File: config.mk
export PLATFORM = ihp-sg13g2
export DESIGN_NAME = bridge_wr_demux
export DESIGN_NICKNAME = d
export VERILOG_FILES = /design/src/rtl/bridge_wr_demux_pkg.sv /design/src/rtl/bridge_wr_demux_addr_decode.sv /design/src/rtl/bridge_wr_demux.sv
export SDC_FILE = /design/constraint.sdc
export NUM_CORES = 1
export LEC_CHECK = 0
export ABC_AREA = 1
export BUFFER_PORTS_ARGS = -buffer_cell sg13g2_buf_2
export CAP_MARGIN = 20
export CORE_ASPECT_RATIO = 1.25
export CORE_MARGIN = 24
export CORE_UTILIZATION = 30
export CTS_CLUSTER_DIAMETER = 120
export DETAILED_ROUTE_END_ITERATION = 10
export PLACE_DENSITY = 0.52
export SETUP_SLACK_MARGIN = 0.2
export SYNTH_ARGS = -nofsm -noshare
export SYNTH_HDL_FRONTEND = slang
export SYNTH_HIERARCHICAL = 1
export SYNTH_SLANG_ARGS = --single-unit
File: constraint.sdc
create_clock -name clk -period 1.44 [get_ports clk]
set_input_delay 0 -clock clk [delete_from_list [all_inputs] [get_ports clk]]
set_output_delay 0 -clock clk [all_outputs]
set_load 0.02 [all_outputs]
File: src/rtl/bridge_wr_demux_pkg.sv
// Shared definitions for the bridge write demux and the read-side mux select:
// FSM encoding, default target address map and small helpers.
package bridge_wr_demux_pkg;

  typedef enum logic [1:0] {
    ST_IDLE = 2'd0,
    ST_REQ  = 2'd1,
    ST_DONE = 2'd2
  } state_t;

  localparam int NUM_TGT = 4;

  // Target map: DM, timer0, timer1, UART
  localparam logic [31:0] BASE_DM   = 32'h0000_0000;
  localparam logic [31:0] BASE_TMR0 = 32'h0000_7F00;
  localparam logic [31:0] BASE_TMR1 = 32'h0000_7F10;
  localparam logic [31:0] BASE_UART = 32'h0000_7F20;
  localparam logic [31:0] MASK_DM   = 32'hFFFF_E000;
  localparam logic [31:0] MASK_TMR0 = 32'hFFFF_FFF0;
  localparam logic [31:0] MASK_TMR1 = 32'hFFFF_FFF0;
  localparam logic [31:0] MASK_UART = 32'hFFFF_FFF0;

  function automatic logic [NUM_TGT-1:0] tgt_onehot(input logic [1:0] sel);
    logic [NUM_TGT-1:0] oh;
    oh      = '0;
    oh[sel] = 1'b1;
    return oh;
  endfunction

endpackage

File: src/rtl/bridge_wr_demux_addr_decode.sv
// Combinational 4-target address decoder; lowest matching index wins.
// The read path instantiates the same module so both paths share one map.
module addr_decode_4
  import bridge_wr_demux_pkg::*;
#(
  parameter int            AW    = 32,
  parameter logic [AW-1:0] BASE0 = AW'(BASE_DM),
  parameter logic [AW-1:0] BASE1 = AW'(BASE_TMR0),
  parameter logic [AW-1:0] BASE2 = AW'(BASE_TMR1),
  parameter logic [AW-1:0] BASE3 = AW'(BASE_UART),
  parameter logic [AW-1:0] MASK0 = AW'(MASK_DM),
  parameter logic [AW-1:0] MASK1 = AW'(MASK_TMR0),
  parameter logic [AW-1:0] MASK2 = AW'(MASK_TMR1),
  parameter logic [AW-1:0] MASK3 = AW'(MASK_UART)
) (
  input  logic [AW-1:0] addr,
  output logic          hit,
  output logic [1:0]    sel
);

  localparam logic [NUM_TGT-1:0][AW-1:0] BASE = {BASE3, BASE2, BASE1, BASE0};
  localparam logic [NUM_TGT-1:0][AW-1:0] MASK = {MASK3, MASK2, MASK1, MASK0};

  logic [NUM_TGT-1:0] match;

  for (genvar i = 0; i < NUM_TGT; i++) begin : g_match
    assign match[i] = (addr & MASK[i]) == BASE[i];
  end

  // Scan high to low so the lowest matching index is the last one written
  always_comb begin
    hit = |match;
    sel = '0;
    for (int i = NUM_TGT - 1; i >= 0; i--) begin
      if (match[i]) sel = 2'(i);
    end
  end

endmodule

File: src/rtl/bridge_wr_demux.sv
// CPU store -> one-of-4 peripheral write demux with per-target req/ack
// handshake, address-miss and timeout error reporting.
module bridge_wr_demux
  import bridge_wr_demux_pkg::*;
#(
  parameter int            AW      = 32,
  parameter int            DW      = 32,
  parameter logic [AW-1:0] BASE0   = AW'(BASE_DM),
  parameter logic [AW-1:0] BASE1   = AW'(BASE_TMR0),
  parameter logic [AW-1:0] BASE2   = AW'(BASE_TMR1),
  parameter logic [AW-1:0] BASE3   = AW'(BASE_UART),
  parameter logic [AW-1:0] MASK0   = AW'(MASK_DM),
  parameter logic [AW-1:0] MASK1   = AW'(MASK_TMR0),
  parameter logic [AW-1:0] MASK2   = AW'(MASK_TMR1),
  parameter logic [AW-1:0] MASK3   = AW'(MASK_UART),
  parameter int            TIMEOUT = 16
) (
  input  logic          clk,
  input  logic          rst_n,
  input  logic          cpu_we,
  input  logic [AW-1:0] cpu_addr,
  input  logic [DW-1:0] cpu_wdata,
  input  logic [3:0]    cpu_be,
  output logic          cpu_stall,
  output logic          cpu_err,
  output logic [3:0]    dev_we,
  output logic [AW-1:0] dev_addr,
  output logic [DW-1:0] dev_wdata,
  output logic [3:0]    dev_be,
  input  logic [3:0]    dev_ack,
  output logic [7:0]    err_cnt
);

  localparam int CW = $clog2(TIMEOUT + 1);

  state_t          state, state_nx;
  logic            err_q, err_nx;
  logic [1:0]      sel_q;
  logic [CW-1:0]   tcnt;
  logic            dec_hit;
  logic [1:0]      dec_sel;
  logic            accept;
  logic            acked;
  logic            tmo;

  addr_decode_4 #(
    .AW(AW),
    .BASE0(BASE0), .BASE1(BASE1), .BASE2(BASE2), .BASE3(BASE3),
    .MASK0(MASK0), .MASK1(MASK1), .MASK2(MASK2), .MASK3(MASK3)
  ) u_dec (
    .addr(cpu_addr),
    .hit (dec_hit),
    .sel (dec_sel)
  );

  assign accept = (state == ST_IDLE) && cpu_we;
  assign acked  = dev_ack[sel_q];
  assign tmo    = tcnt == CW'(TIMEOUT - 1);

  always_comb begin
    state_nx = state;
    err_nx   = err_q;
    case (state)
      ST_IDLE: begin
        if (cpu_we) begin
          state_nx = dec_hit ? ST_REQ : ST_DONE;
          err_nx   = ~dec_hit;
        end
      end
      ST_REQ: begin
        // Ack takes precedence over a timeout landing in the same cycle
        if (acked) begin
          state_nx = ST_DONE;
          err_nx   = 1'b0;
        end else if (tmo) begin
          state_nx = ST_DONE;
          err_nx   = 1'b1;
        end
      end
      ST_DONE: state_nx = ST_IDLE;
      default: state_nx = ST_IDLE;
    endcase
  end

  always_ff @(posedge clk or negedge rst_n) begin
    if (!rst_n) begin
      state <= ST_IDLE;
      err_q <= 1'b0;
    end else begin
      state <= state_nx;
      err_q <= err_nx;
    end
  end

  // Request latches only move on an IDLE accept, so they hold through REQ
  always_ff @(posedge clk or negedge rst_n) begin
    if (!rst_n) begin
      sel_q     <= '0;
      dev_addr  <= '0;
      dev_wdata <= '0;
      dev_be    <= '0;
    end else if (accept) begin
      sel_q     <= dec_sel;
      dev_addr  <= cpu_addr;
      dev_wdata <= cpu_wdata;
      dev_be    <= cpu_be;
    end
  end

  always_ff @(posedge clk or negedge rst_n) begin
    if (!rst_n) tcnt <= '0;
    else        tcnt <= (state == ST_REQ) ? tcnt + CW'(1) : '0;
  end

  always_ff @(posedge clk or negedge rst_n) begin
    if (!rst_n)
      err_cnt <= '0;
    else if ((state == ST_DONE) && err_q && (err_cnt != 8'hFF))
      err_cnt <= err_cnt + 8'd1;
  end

  // Strobes decode straight from state so an async reset drops them at once
  assign dev_we    = (state == ST_REQ) ? tgt_onehot(sel_q) : 4'b0000;
  assign cpu_stall = cpu_we & (state != ST_DONE);
  assign cpu_err   = (state == ST_DONE) & err_q;

endmodule

==> results.toml, run 1 <==
[synthesis]
synth.most_common_cell = "dfrbpq_1"
syn_area_um2 = 6660
synth_common_cells = "86 x dfrbpq_1, 68 x mux2_1, 35 x nand2_1"
ys_top_cells_by_area = "dfrbpq_1 63%, mux2_1 19%, nand2_1 3.8%"
synth_top_area_share_pct = 63.3
syn_avg_cell_area_um2 = 22.4
synthDistinctLibCells = 23
synthMuxAreaShare_pct = 18.5
synth_xor_xnor_area_share_pct = 0.654
synth-compound-area-share_pct = 1.36
syn_inst = 297
synth_top_cell_by_area = "dfrbpq_1"
synth_comb_area_leader = "multiplexers"
synth_nets = 372
synth-simple-area-share_pct = 12.9
yosysWarnings = 4
seq_area_frac_synth_pct = 63.3
synthFlopType = "dfrbpq_1"
ys_ff_latch = 86

[grt]
grt_pass1_vias = 3271
gr-total-overflow = 0
grtUsagemetal4_pct = 0
metal2_usage_pct = 15.0
grt_pass1_wl_um = 24000
antenna_found_initial = 0
grt_start_max_net_pins = 17
grt.total_usage_pct = 5.75
grtUsagemetal3_pct = 8.76
gr-max-usage-layer = "Metal2"

[die]
initial_core_util_pct = 30.8
num_io_pins = 157
fp.dieArea_um2 = 38900
std_cell_rows = 43
tap_cells = 0
die_w_um = 181
core_um2 = 21600
die_h_um = 215

[sta]
worst_pin_slew_ns = 0.230
final-hold-violation-count = 0
slew_viol_final = 0
max_freq_ghz = 0.913
drv_fanout = 1
setup_ws_ns = 0.344
setup_viol = 0
finClkSkew_ns = 0.00234
finalSetupTns_ns = 0
rsz0062_at_grt = "false"
period_needed_ns = 1.10
maxSlewHeadroom_pct = 90.8
hold_ws_ns = 0.00964
fin_crit_sh_pct = 76.1

[placed_design]
portBuffers = 156
post-place-cells = 477
gp_congestion = 0.554
dp_hpwl_um = 12800
place_area_um2 = 8240
place_ws_ns = 0.317

[detailed_routing]
drtPass1Iterations = 4
drt-initial-drc-count = 86
route.vias.total = 2897
ant_nets = 0
vias_per_cell = 5.05
routed_wirelength_um = 16200
route.detailed.drc = 0
wl_per_cell_um = 28.2

[worst_setup_path]
crit_arrival_ns = 1.27
r2r_end = "dev_addr[27]$_DFFE_PN0P_"
end_kind = "flop"
cp_max_fo = 8
r2r_slack_ns = 0.34
cp.required_ns = 1.62
start_kind = "flop"
ff2ff_path_depth = 5
critical_path_class = "reg2reg"
r2r-start = "state[0]$_DFFE_PN0P_"

[clock_network]
clkSlewWorstSetupHoldPaths_ns = 0.03
cts_buffers = 17
cts.sinks = 86
cts_tree = "built"
cts_setup_buffers = 0
clock_latency_ns = 0.30
cts-root-buf = "buf_8"
cts.path.max_buffers = 2
cts_htree_levels = 4

[hold_path]
min_to = "state[0]$_DFFE_PN0P_"
hold_path_class = "in2reg"
hold_depth = 4
worstHoldStart = "dev_ack[1]"

[cells_and_area]
fin_cells = 574
fin_util_pct = 47.1
fin_nets = 641
num_antenna_cells = 0
design_area_um2 = 10200
layout-drive-gt1-share_pct = 34.7
area_delta_synth_final_pct = 53.1

[pwr]
seqPwrFrac_pct = 51.6
intPower_mw = 5.84
swShare_pct = 19.5
p_total_mw = 7.26
powerDensity_nw_per_um2 = 712
leakage_nw = 806
clock_power_share_pct = 33.8
combinationalPowerShare_pct = 14.6
p_sw_mw = 1.41
vdd_drop_max_mv = 11.2

[status]
violations = "fanout limit"
status = "finished, violations left"

[run]
maxCapViolations = 0
[power by group through the flow]
| stage | registers (mW) | logic [mW] | clock network (mW) |
|---|---|---|---|
| 2_1_floorplan | 3.93 | 0.318 | 0 |
| 3_3_place_gp | 3.77 | 0.947 | 0 |
| 3_5_place_dp | 3.77 | 0.957 | 0 |
| 4_1_cts | 3.75 | 1.07 | 2.51 |
| 5_1_grt | 3.78 | 1.14 | 2.60 |
| 6_report | 3.74 | 1.06 | 2.46 |
[registers in the layout, summed over array words and instances (netlist names)]
| name | cells |
|---|---|
| dev_wdata | 32 |
| sel_q | 2 |
| tcnt | 5 |
| err_cnt | 8 |
| err_q | 1 |
| state | 2 |
| dev_be | 4 |
| dev_addr | 32 |
[routing by layer]
metal,vias to the layer above,wire length [um]
Metal1,1601,-
Metal2,1271,9150
Metal3,25,6960
Metal4,0,100
Metal5,-,0
[placed cells by master, fill, tap and decap left out, types with 7 or more instances in the layout]
master | netlist | final
buf_1 | 1 | 30
inv_1 | 17 | 27
buf_16 | 0 | 16
dfrbpq_1 | 86 | 86
nor2_2 | 7 | 7
nand2_1 | 35 | 35
mux2_1 | 68 | 68
dlygate4sd3_1 | 0 | 70
nor2_1 | 13 | 13
nand3_1 | 14 | 14
buf_2 | 8 | 158
nor3_1 | 7 | 7
[area by class of cell]
cell class / instances / area, um2
fill: 1227 / 11400
sequential: 86 / 4210
timing repair buffer: 259 / 2810
multi-input combinational: 179 / 2230
clock buffer: 17 / 749
inverter: 23 / 136
clock inverter: 10 / 54.4
[worst max-delay path by stage]
stage / start / to / slack (ns)
3_3_place_gp: state[0]$_DFFE_PN0P_ / dev_addr[29]$_DFFE_PN0P_ / 0.36
3_5_place_dp: state[0]$_DFFE_PN0P_ / dev_addr[11]$_DFFE_PN0P_ / 0.32
4_1_cts: state[0]$_DFFE_PN0P_ / dev_addr[14]$_DFFE_PN0P_ / 0.30
2_1_floorplan: err_cnt[0]$_DFFE_PN0P_ / err_cnt[0]$_DFFE_PN0P_ / 0.45
5_1_grt: state[0]$_DFFE_PN0P_ / dev_addr[28]$_DFFE_PN0P_ / 0.21
6_report: state[0]$_DFFE_PN0P_ / dev_addr[27]$_DFFE_PN0P_ / 0.34
[timing repair]
item | CTS | global route
resized for setup | 0 | 1
hold buffers | 70 | 0
endpoints found under the setup margin | 0 | 2
endpoints found under the hold margin | 70 | 0
[critical path: stages (launching register included)]
cell	delay (ns)
dfrbpq_1	0.20
inv_1	0.07
nand3_1	0.06
buf_1	0.19
buf_1	0.25
mux2_1	0.21
[logic make-up (layout without fill, tap and decap cells)]
logic type / Yosys count / after routing
simple gates: 98 / 98
buf+inv: 32 / 309
flops: 86 / 86
mux: 68 / 68
compound gates: 10 / 10
xor+xnor: 3 / 3
Power figures use the tool's default switching activity.
==> inputs of run 2 (changes only) <==
--- a/config.mk
+++ b/config.mk
@@ -13,7 +13,7 @@
 export CORE_UTILIZATION = 30
 export CTS_CLUSTER_DIAMETER = 120
 export DETAILED_ROUTE_END_ITERATION = 10
-export PLACE_DENSITY = 0.52
+export PLACE_DENSITY = 0.54
 export SETUP_SLACK_MARGIN = 0.2
 export SYNTH_ARGS = -nofsm -noshare
 export SYNTH_HDL_FRONTEND = slang
==> constraint.sdc (replaced) <==
create_clock -name clk -period 1 [get_ports clk]
set_input_delay 0 -clock clk [delete_from_list [all_inputs] [get_ports clk]]
set_output_delay 0 -clock clk [all_outputs]
set_load 0.02 [all_outputs]
==> run 2 against run 1 <==
Compared with the run above:
- the flow still finishes with violations (fanout limit)
- hold slack improved by 0.066 ns
- power rose by 49%
- clock power rose by 46%
- count of clock-buffer cells in the layout rose by 5
- setup slack got worse by 0.31 ns
- sequential share of layout area fell by 4.5 points
- critical endpoint is now err_cnt[6]$_DFFE_PN0P_
- largest power group unchanged
==> results.toml, run 2 (synthesis gave the netlist of run 1 again) <==
[cells_and_area]
num_antenna_cells = 0
fin_nets = 682
layout_common_cells = "158 x buf_2, 78 x dfrbpq_1, 70 x dlygate4sd3_1"
fin_cells = 620
area_delta_synth_final_pct = 72.4
fill_cells = 1151
layout_commonest_cell = "buf_2"
layout-drive-gt1-share_pct = 42.7
largestRegisters = "dev_addr x32, dev_wdata x32, err_cnt x8"

[pwr]
vdd_drop_max_mv = 8.12
p_sw_mw = 2.11
leakage_nw = 754
intPower_mw = 8.70
powerDensity_nw_per_um2 = 942
swShare_pct = 19.5
combinationalPowerShare_pct = 17.0
clock_power_share_pct = 33.2
seqPwrFrac_pct = 49.8

[sta]
final-hold-violation-count = 0
max_freq_ghz = 1.04
maxSlewHeadroom_pct = 90.8
slew_viol_final = 0
fin_crit_sh_pct = 96.3
drv_fanout = 1
setup_viol = 0
rsz0062_at_grt = "true"
finClkSkew_ns = 0.00503
period_needed_ns = 0.963
worst_pin_slew_ns = 0.230
hold_ws_ns = 0.0755

[die]
core_um2 = 21600
initial_core_util_pct = 30.8
fp.dieArea_um2 = 38900
std_cell_rows = 43
die_h_um = 215
num_io_pins = 157
tap_cells = 0
die_w_um = 181

[worst_setup_path]
critPathTopFamily = "buffers and inverters"
start_kind = "flop"
end_kind = "flop"
critical_path_class = "reg2reg"
crit_top_cell = "buf_1"
crit_path_start = "state[0]$_DFFE_PN0P_"
critPathSlowestCell = "dfrbpq_2"
cp_cell_sequence = "inv_4, buf_8, nand3_1, buf_1, buf_1, buf_1, buf_2, nor3_2, nor2_2"
critical_path_depth = 9
ff2ff_path_depth = 9
r2r-start = "state[0]$_DFFE_PN0P_"
cp_max_fo = 3
cp.required_ns = 1.18
critPathBufInv = 6
crit_arrival_ns = 1.14
max_stage_delay_ns = 0.20

[clock_network]
cts_buffers = 17
clkSlewWorstSetupHoldPaths_ns = 0.03
cts_tree = "built"
cts.sinks = 86
clock_latency_ns = 0.29
cts.path.max_buffers = 2
cts_htree_levels = 4
cts-root-buf = "buf_8"

[hold_path]
worstHoldStart = "dev_ack[1]"
hold_depth = 5
hold_path_class = "in2reg"

[detailed_routing]
route.vias.total = 3069
ant_nets = 0
vias_per_cell = 4.95
drt-initial-drc-count = 124
routed_wirelength_um = 17200
drtPass1Iterations = 4
wl_per_cell_um = 27.8
route.detailed.drc = 0

[placed_design]
gp_congestion = 0.573
dp_hpwl_um = 13000
post-place-cells = 485
portBuffers = 156

[grt]
antenna_found_initial = 0
grt.total_usage_pct = 6.06
gr-total-overflow = 0
grt_start_max_net_pins = 17
grt_pass1_vias = 3454
grt_pass1_wl_um = 25600

[status]
status = "finished, violations left"
violations = "fanout limit"

[run]
maxCapViolations = 0
==> run 2: stage by stage <==
| stage | TNS [ns] | util (%) | area (um2) | power (mW) | worst slack, ns |
|---|---|---|---|---|---|
| floorplan | 0 | - | 6770 | 6.16 | 0.0717 |
| global placement | 0 | 38.6 | 8340 | 6.84 | 0.00482 |
| detailed placement | -0.106 | 38.6 | 8340 | 6.86 | -0.0178 |
| CTS | 0 | 51.6 | 11200 | 10.8 | 0.0782 |
| global route | -0.0833 | 53.1 | 11500 | 11.2 | -0.0328 |
| finish | 0 | 53.1 | 11500 | 10.8 | 0.0374 |
==> run 2: final timing paths <==
check / to / slack, ns
max: err_cnt[6]$_DFFE_PN0P_ / 0.04
min: state[0]$_DFFE_PN0P_ / 0.08
max reg2reg: err_cnt[6]$_DFFE_PN0P_ / 0.04
min reg2reg: tcnt[0]$_DFF_PN0_ / 0.27
max in group asynchronous: dev_addr[20]$_DFFE_PN0P_ / 0.28
min in group asynchronous: dev_wdata[9]$_DFFE_PN0P_ / 0.39
==> run 2: area by class of cell <==
class / instances / area, um2 / share of cell area [%]
Timing Repair Buffer: 300 / 3900 / 34.0
Sequential cell: 86 / 4230 / 36.8
Inverter: 23 / 151 / 1.31
Multi-Input combinational cell: 179 / 2350 / 20.5
Clock inverter: 10 / 54.4 / 0.474
Clock buffer: 22 / 786 / 6.85
==> run 2: power by group through the flow <==
stage / logic [mW] / clock network (mW) / registers [mW]
after floorplan: 0.491 / 0 / 5.67
after global placement: 1.44 / 0 / 5.40
after detailed placement: 1.45 / 0 / 5.41
after CTS: 1.79 / 3.65 / 5.39
after global routing: 1.97 / 3.80 / 5.43
final: 1.84 / 3.59 / 5.38
==> run 2: worst min-delay path, cell delays in order <==
cell and delay [ns]:
buf_2 0.06, a21oi_2 0.06, nand3_1 0.07, buf_1 0.09
o21ai_1 0.05
==> run 2: routing by layer <==
layer / up-vias / routed length [um] / share of wire, % / global-route usage, %
Metal1: 1697 / - / - / -
Metal2: 1362 / 9870 / 57 / 15.8
Metal3: 10 / 7330 / 42 / 9.26
Metal4: 0 / 49 / 0.28 / 0
Metal5: - / 0 / 0 / 0
==> run 2: what timing repair did <==
item / CTS / global route
pin swaps: 8 / 9
gates resized for setup: 73 / 30
setup buffers: 27 / 6
endpoints found under the hold margin: 70 / 0
endpoints found under the setup margin: 89 / 91
hold buffers: 70 / 0
==> inputs of run 3 (changes only) <==
--- a/config.mk
+++ b/config.mk
@@ -11,10 +11,12 @@
 export CORE_ASPECT_RATIO = 1.25
 export CORE_MARGIN = 24
 export CORE_UTILIZATION = 30
+export CTS_BUF_LIST = sg13g2_buf_4 sg13g2_buf_8
 export CTS_CLUSTER_DIAMETER = 120
 export DETAILED_ROUTE_END_ITERATION = 10
-export PLACE_DENSITY = 0.54
+export PLACE_DENSITY = 0.52
 export SETUP_SLACK_MARGIN = 0.2
+export SKIP_LAST_GASP = 1
 export SYNTH_ARGS = -nofsm -noshare
 export SYNTH_HDL_FRONTEND = slang
 export SYNTH_HIERARCHICAL = 1
==> constraint.sdc (replaced) <==
create_clock -name clk -period 1.2 [get_ports clk]
set_input_delay 0 -clock clk [delete_from_list [all_inputs] [get_ports clk]]
set_output_delay 0 -clock clk [all_outputs]
set_load 0.02 [all_outputs]
==> run 3 against run 2 <==
Compared with the run above:
- the run still ends with fanout limit unresolved
- combinational power is 28% lower
- power decreased by 30%
- final cell count decreased by 5.3%
- clock skew decreased by 0.0024 ns
- register-to-register slack better by 0.17 ns
- count of clock-buffer cells in the layout fell by 5
- highest routed layer unchanged
==> results.toml, run 3 (synthesis gave the netlist of run 1 again) <==
[worst_setup_path]
cp_max_fo = 3
critical_path_class = "reg2reg"
start_kind = "flop"
cp.required_ns = 1.31
end_kind = "flop"
cp_cell_sequence = "nand2_2, nor3_2, buf_1, buf_1, buf_1, xor2_1, nand3_1, nand2_1"
crit_arrival_ns = 1.10
critPathSlowestCell = "dfrbpq_2"
max_stage_delay_ns = 0.19
crit_top_cell = "buf_1"

[die]
die_h_um = 215
tap_cells = 0
fp.dieArea_um2 = 38900
std_cell_rows = 43
initial_core_util_pct = 30.8
die_w_um = 181
core_um2 = 21600
num_io_pins = 157

[sta]
setup_viol = 0
maxSlewHeadroom_pct = 91.1
setup_ws_ns = 0.210
period_needed_ns = 0.990
fin_crit_sh_pct = 82.5
finalSetupTns_ns = 0
finClkSkew_ns = 0.00261
final-hold-violation-count = 0
max_freq_ghz = 1.01
slew_viol_final = 0
rsz0062_at_grt = "true"
worst_pin_slew_ns = 0.223
drv_fanout = 1

[detailed_routing]
route.vias.total = 2912
wl_metal3_um = 6830
route.detailed.drc = 0
wl_metal2_um = 9350
metal4WireLength_um = 21
routed_wirelength_um = 16200
vias_per_cell = 4.96
ant_nets = 0
wl_per_cell_um = 27.6
drtPass1Iterations = 4
drt-initial-drc-count = 72

[placed_design]
post-place-cells = 479
gp_congestion = 0.559
place_ws_ns = 0.146
dp_hpwl_um = 12700
portBuffers = 156

[clock_network]
cts_htree_levels = 4
cts.sinks = 86
cts_tree = "built"
cts-root-buf = "buf_8"
clock_latency_ns = 0.23
cts_buffers = 17
cts.path.max_buffers = 2
clkSlewWorstSetupHoldPaths_ns = 0.03

[grt]
grt_start_max_net_pins = 17
antenna_found_initial = 0
grt_pass1_vias = 3209
grt.total_usage_pct = 5.58
grt_pass1_wl_um = 23600
gr-total-overflow = 0

[cells_and_area]
largestRegisters = "dev_addr x32, dev_wdata x32, err_cnt x8"
fin_nets = 654
fin_cells = 587
area_delta_synth_final_pct = 50.6
layout_commonest_cell = "buf_2"
layout_common_cells = "168 x buf_2, 82 x dfrbpq_1, 69 x dlygate4sd3_1"
layout-drive-gt1-share_pct = 38.2
num_antenna_cells = 0
fill_cells = 1242
fin_util_pct = 46.4

[run]
maxCapViolations = 0

[pwr]
vdd_drop_max_mv = 9.07
leakage_nw = 807
powerDensity_nw_per_um2 = 758

[status]
status = "finished, violations left"
violations = "fanout limit"

[hold_path]
hold_path_class = "in2reg"
[run 3: cell count changes in the layout (fill, tap and decap cells not counted), sizes merged]
cell,previous run,this run
buf,252,220
dlygate4sd3,70,69
[run 3: layout make-up]
class	instances	area, um2	share of cell area [%]
multi-input cells	179	2250	22.4
inverters	23	136	1.36
clock buffers	17	401	4.00
repair buffers	272	2960	29.6
clock inverters	10	54.4	0.543
flip-flops and latches	86	4220	42.1
[run 3: final timing paths]
check / cells after the start / slack, ns / from / end
setup / recovery: 8 / 0.21 / err_cnt[0]$_DFFE_PN0P_ / err_cnt[4]$_DFFE_PN0P_
hold / removal: 3 / 0.05 / cpu_we / state[0]$_DFFE_PN0P_
setup reg to reg: 8 / 0.21 / err_cnt[0]$_DFFE_PN0P_ / err_cnt[4]$_DFFE_PN0P_
hold reg to reg: 1 / 0.27 / tcnt[0]$_DFF_PN0_ / tcnt[0]$_DFF_PN0_
max in group asynchronous: 5 / 0.45 / rst_n / dev_wdata[29]$_DFFE_PN0P_
min in group asynchronous: 2 / 0.37 / rst_n / dev_wdata[21]$_DFFE_PN0P_
[run 3: through the flow]
step | cell area, um2 | hold WS (ns) | total power [mW]
floorplan | 6660 | 0.0859 | 5.10
global placement | 8280 | 0.193 | 5.67
detailed placement | 8280 | 0.193 | 5.67
CTS | 9910 | 0.0416 | 7.64
global route | 10000 | 0.0619 | 7.90
finish | 10000 | 0.0527 | 7.60
[run 3: per-layer routing]
| layer | part of all wire [%] | up-vias | global-route usage [%] |
|---|---|---|---|
| Metal1 | - | 1633 | - |
| Metal2 | 58 | 1271 | 14.5 |
| Metal3 | 42 | 8 | 8.60 |
| Metal4 | 0.13 | 0 | 0 |
| Metal5 | 0 | - | 0 |
[run 3: repair_timing]
action / 4_1_cts / 5_1_grt
pin swaps: 1 / 3
hold buffers: 69 / 0
cloned: 0 / 0
hold endpoints to repair: 71 / 0
endpoints found under the setup margin: 58 / 56
gates resized for setup: 7 / 14
setup buffers: 3 / 9
[run 3: critical path: cells and delay by family, from the launching register on]
family	cells	cell delay [ns]
XOR/XNOR	1	0.10
buffers and inverters	3	0.25
flip-flops	1	0.19
AND/OR/NAND/NOR	4	0.33
[run 3: where the power goes]
group / internal (mW) / switching (mW)
clock network: 1.06 / 0.735
logic: 0.701 / 0.621
registers: 4.34 / 0.145
total: 6.09 / 1.50
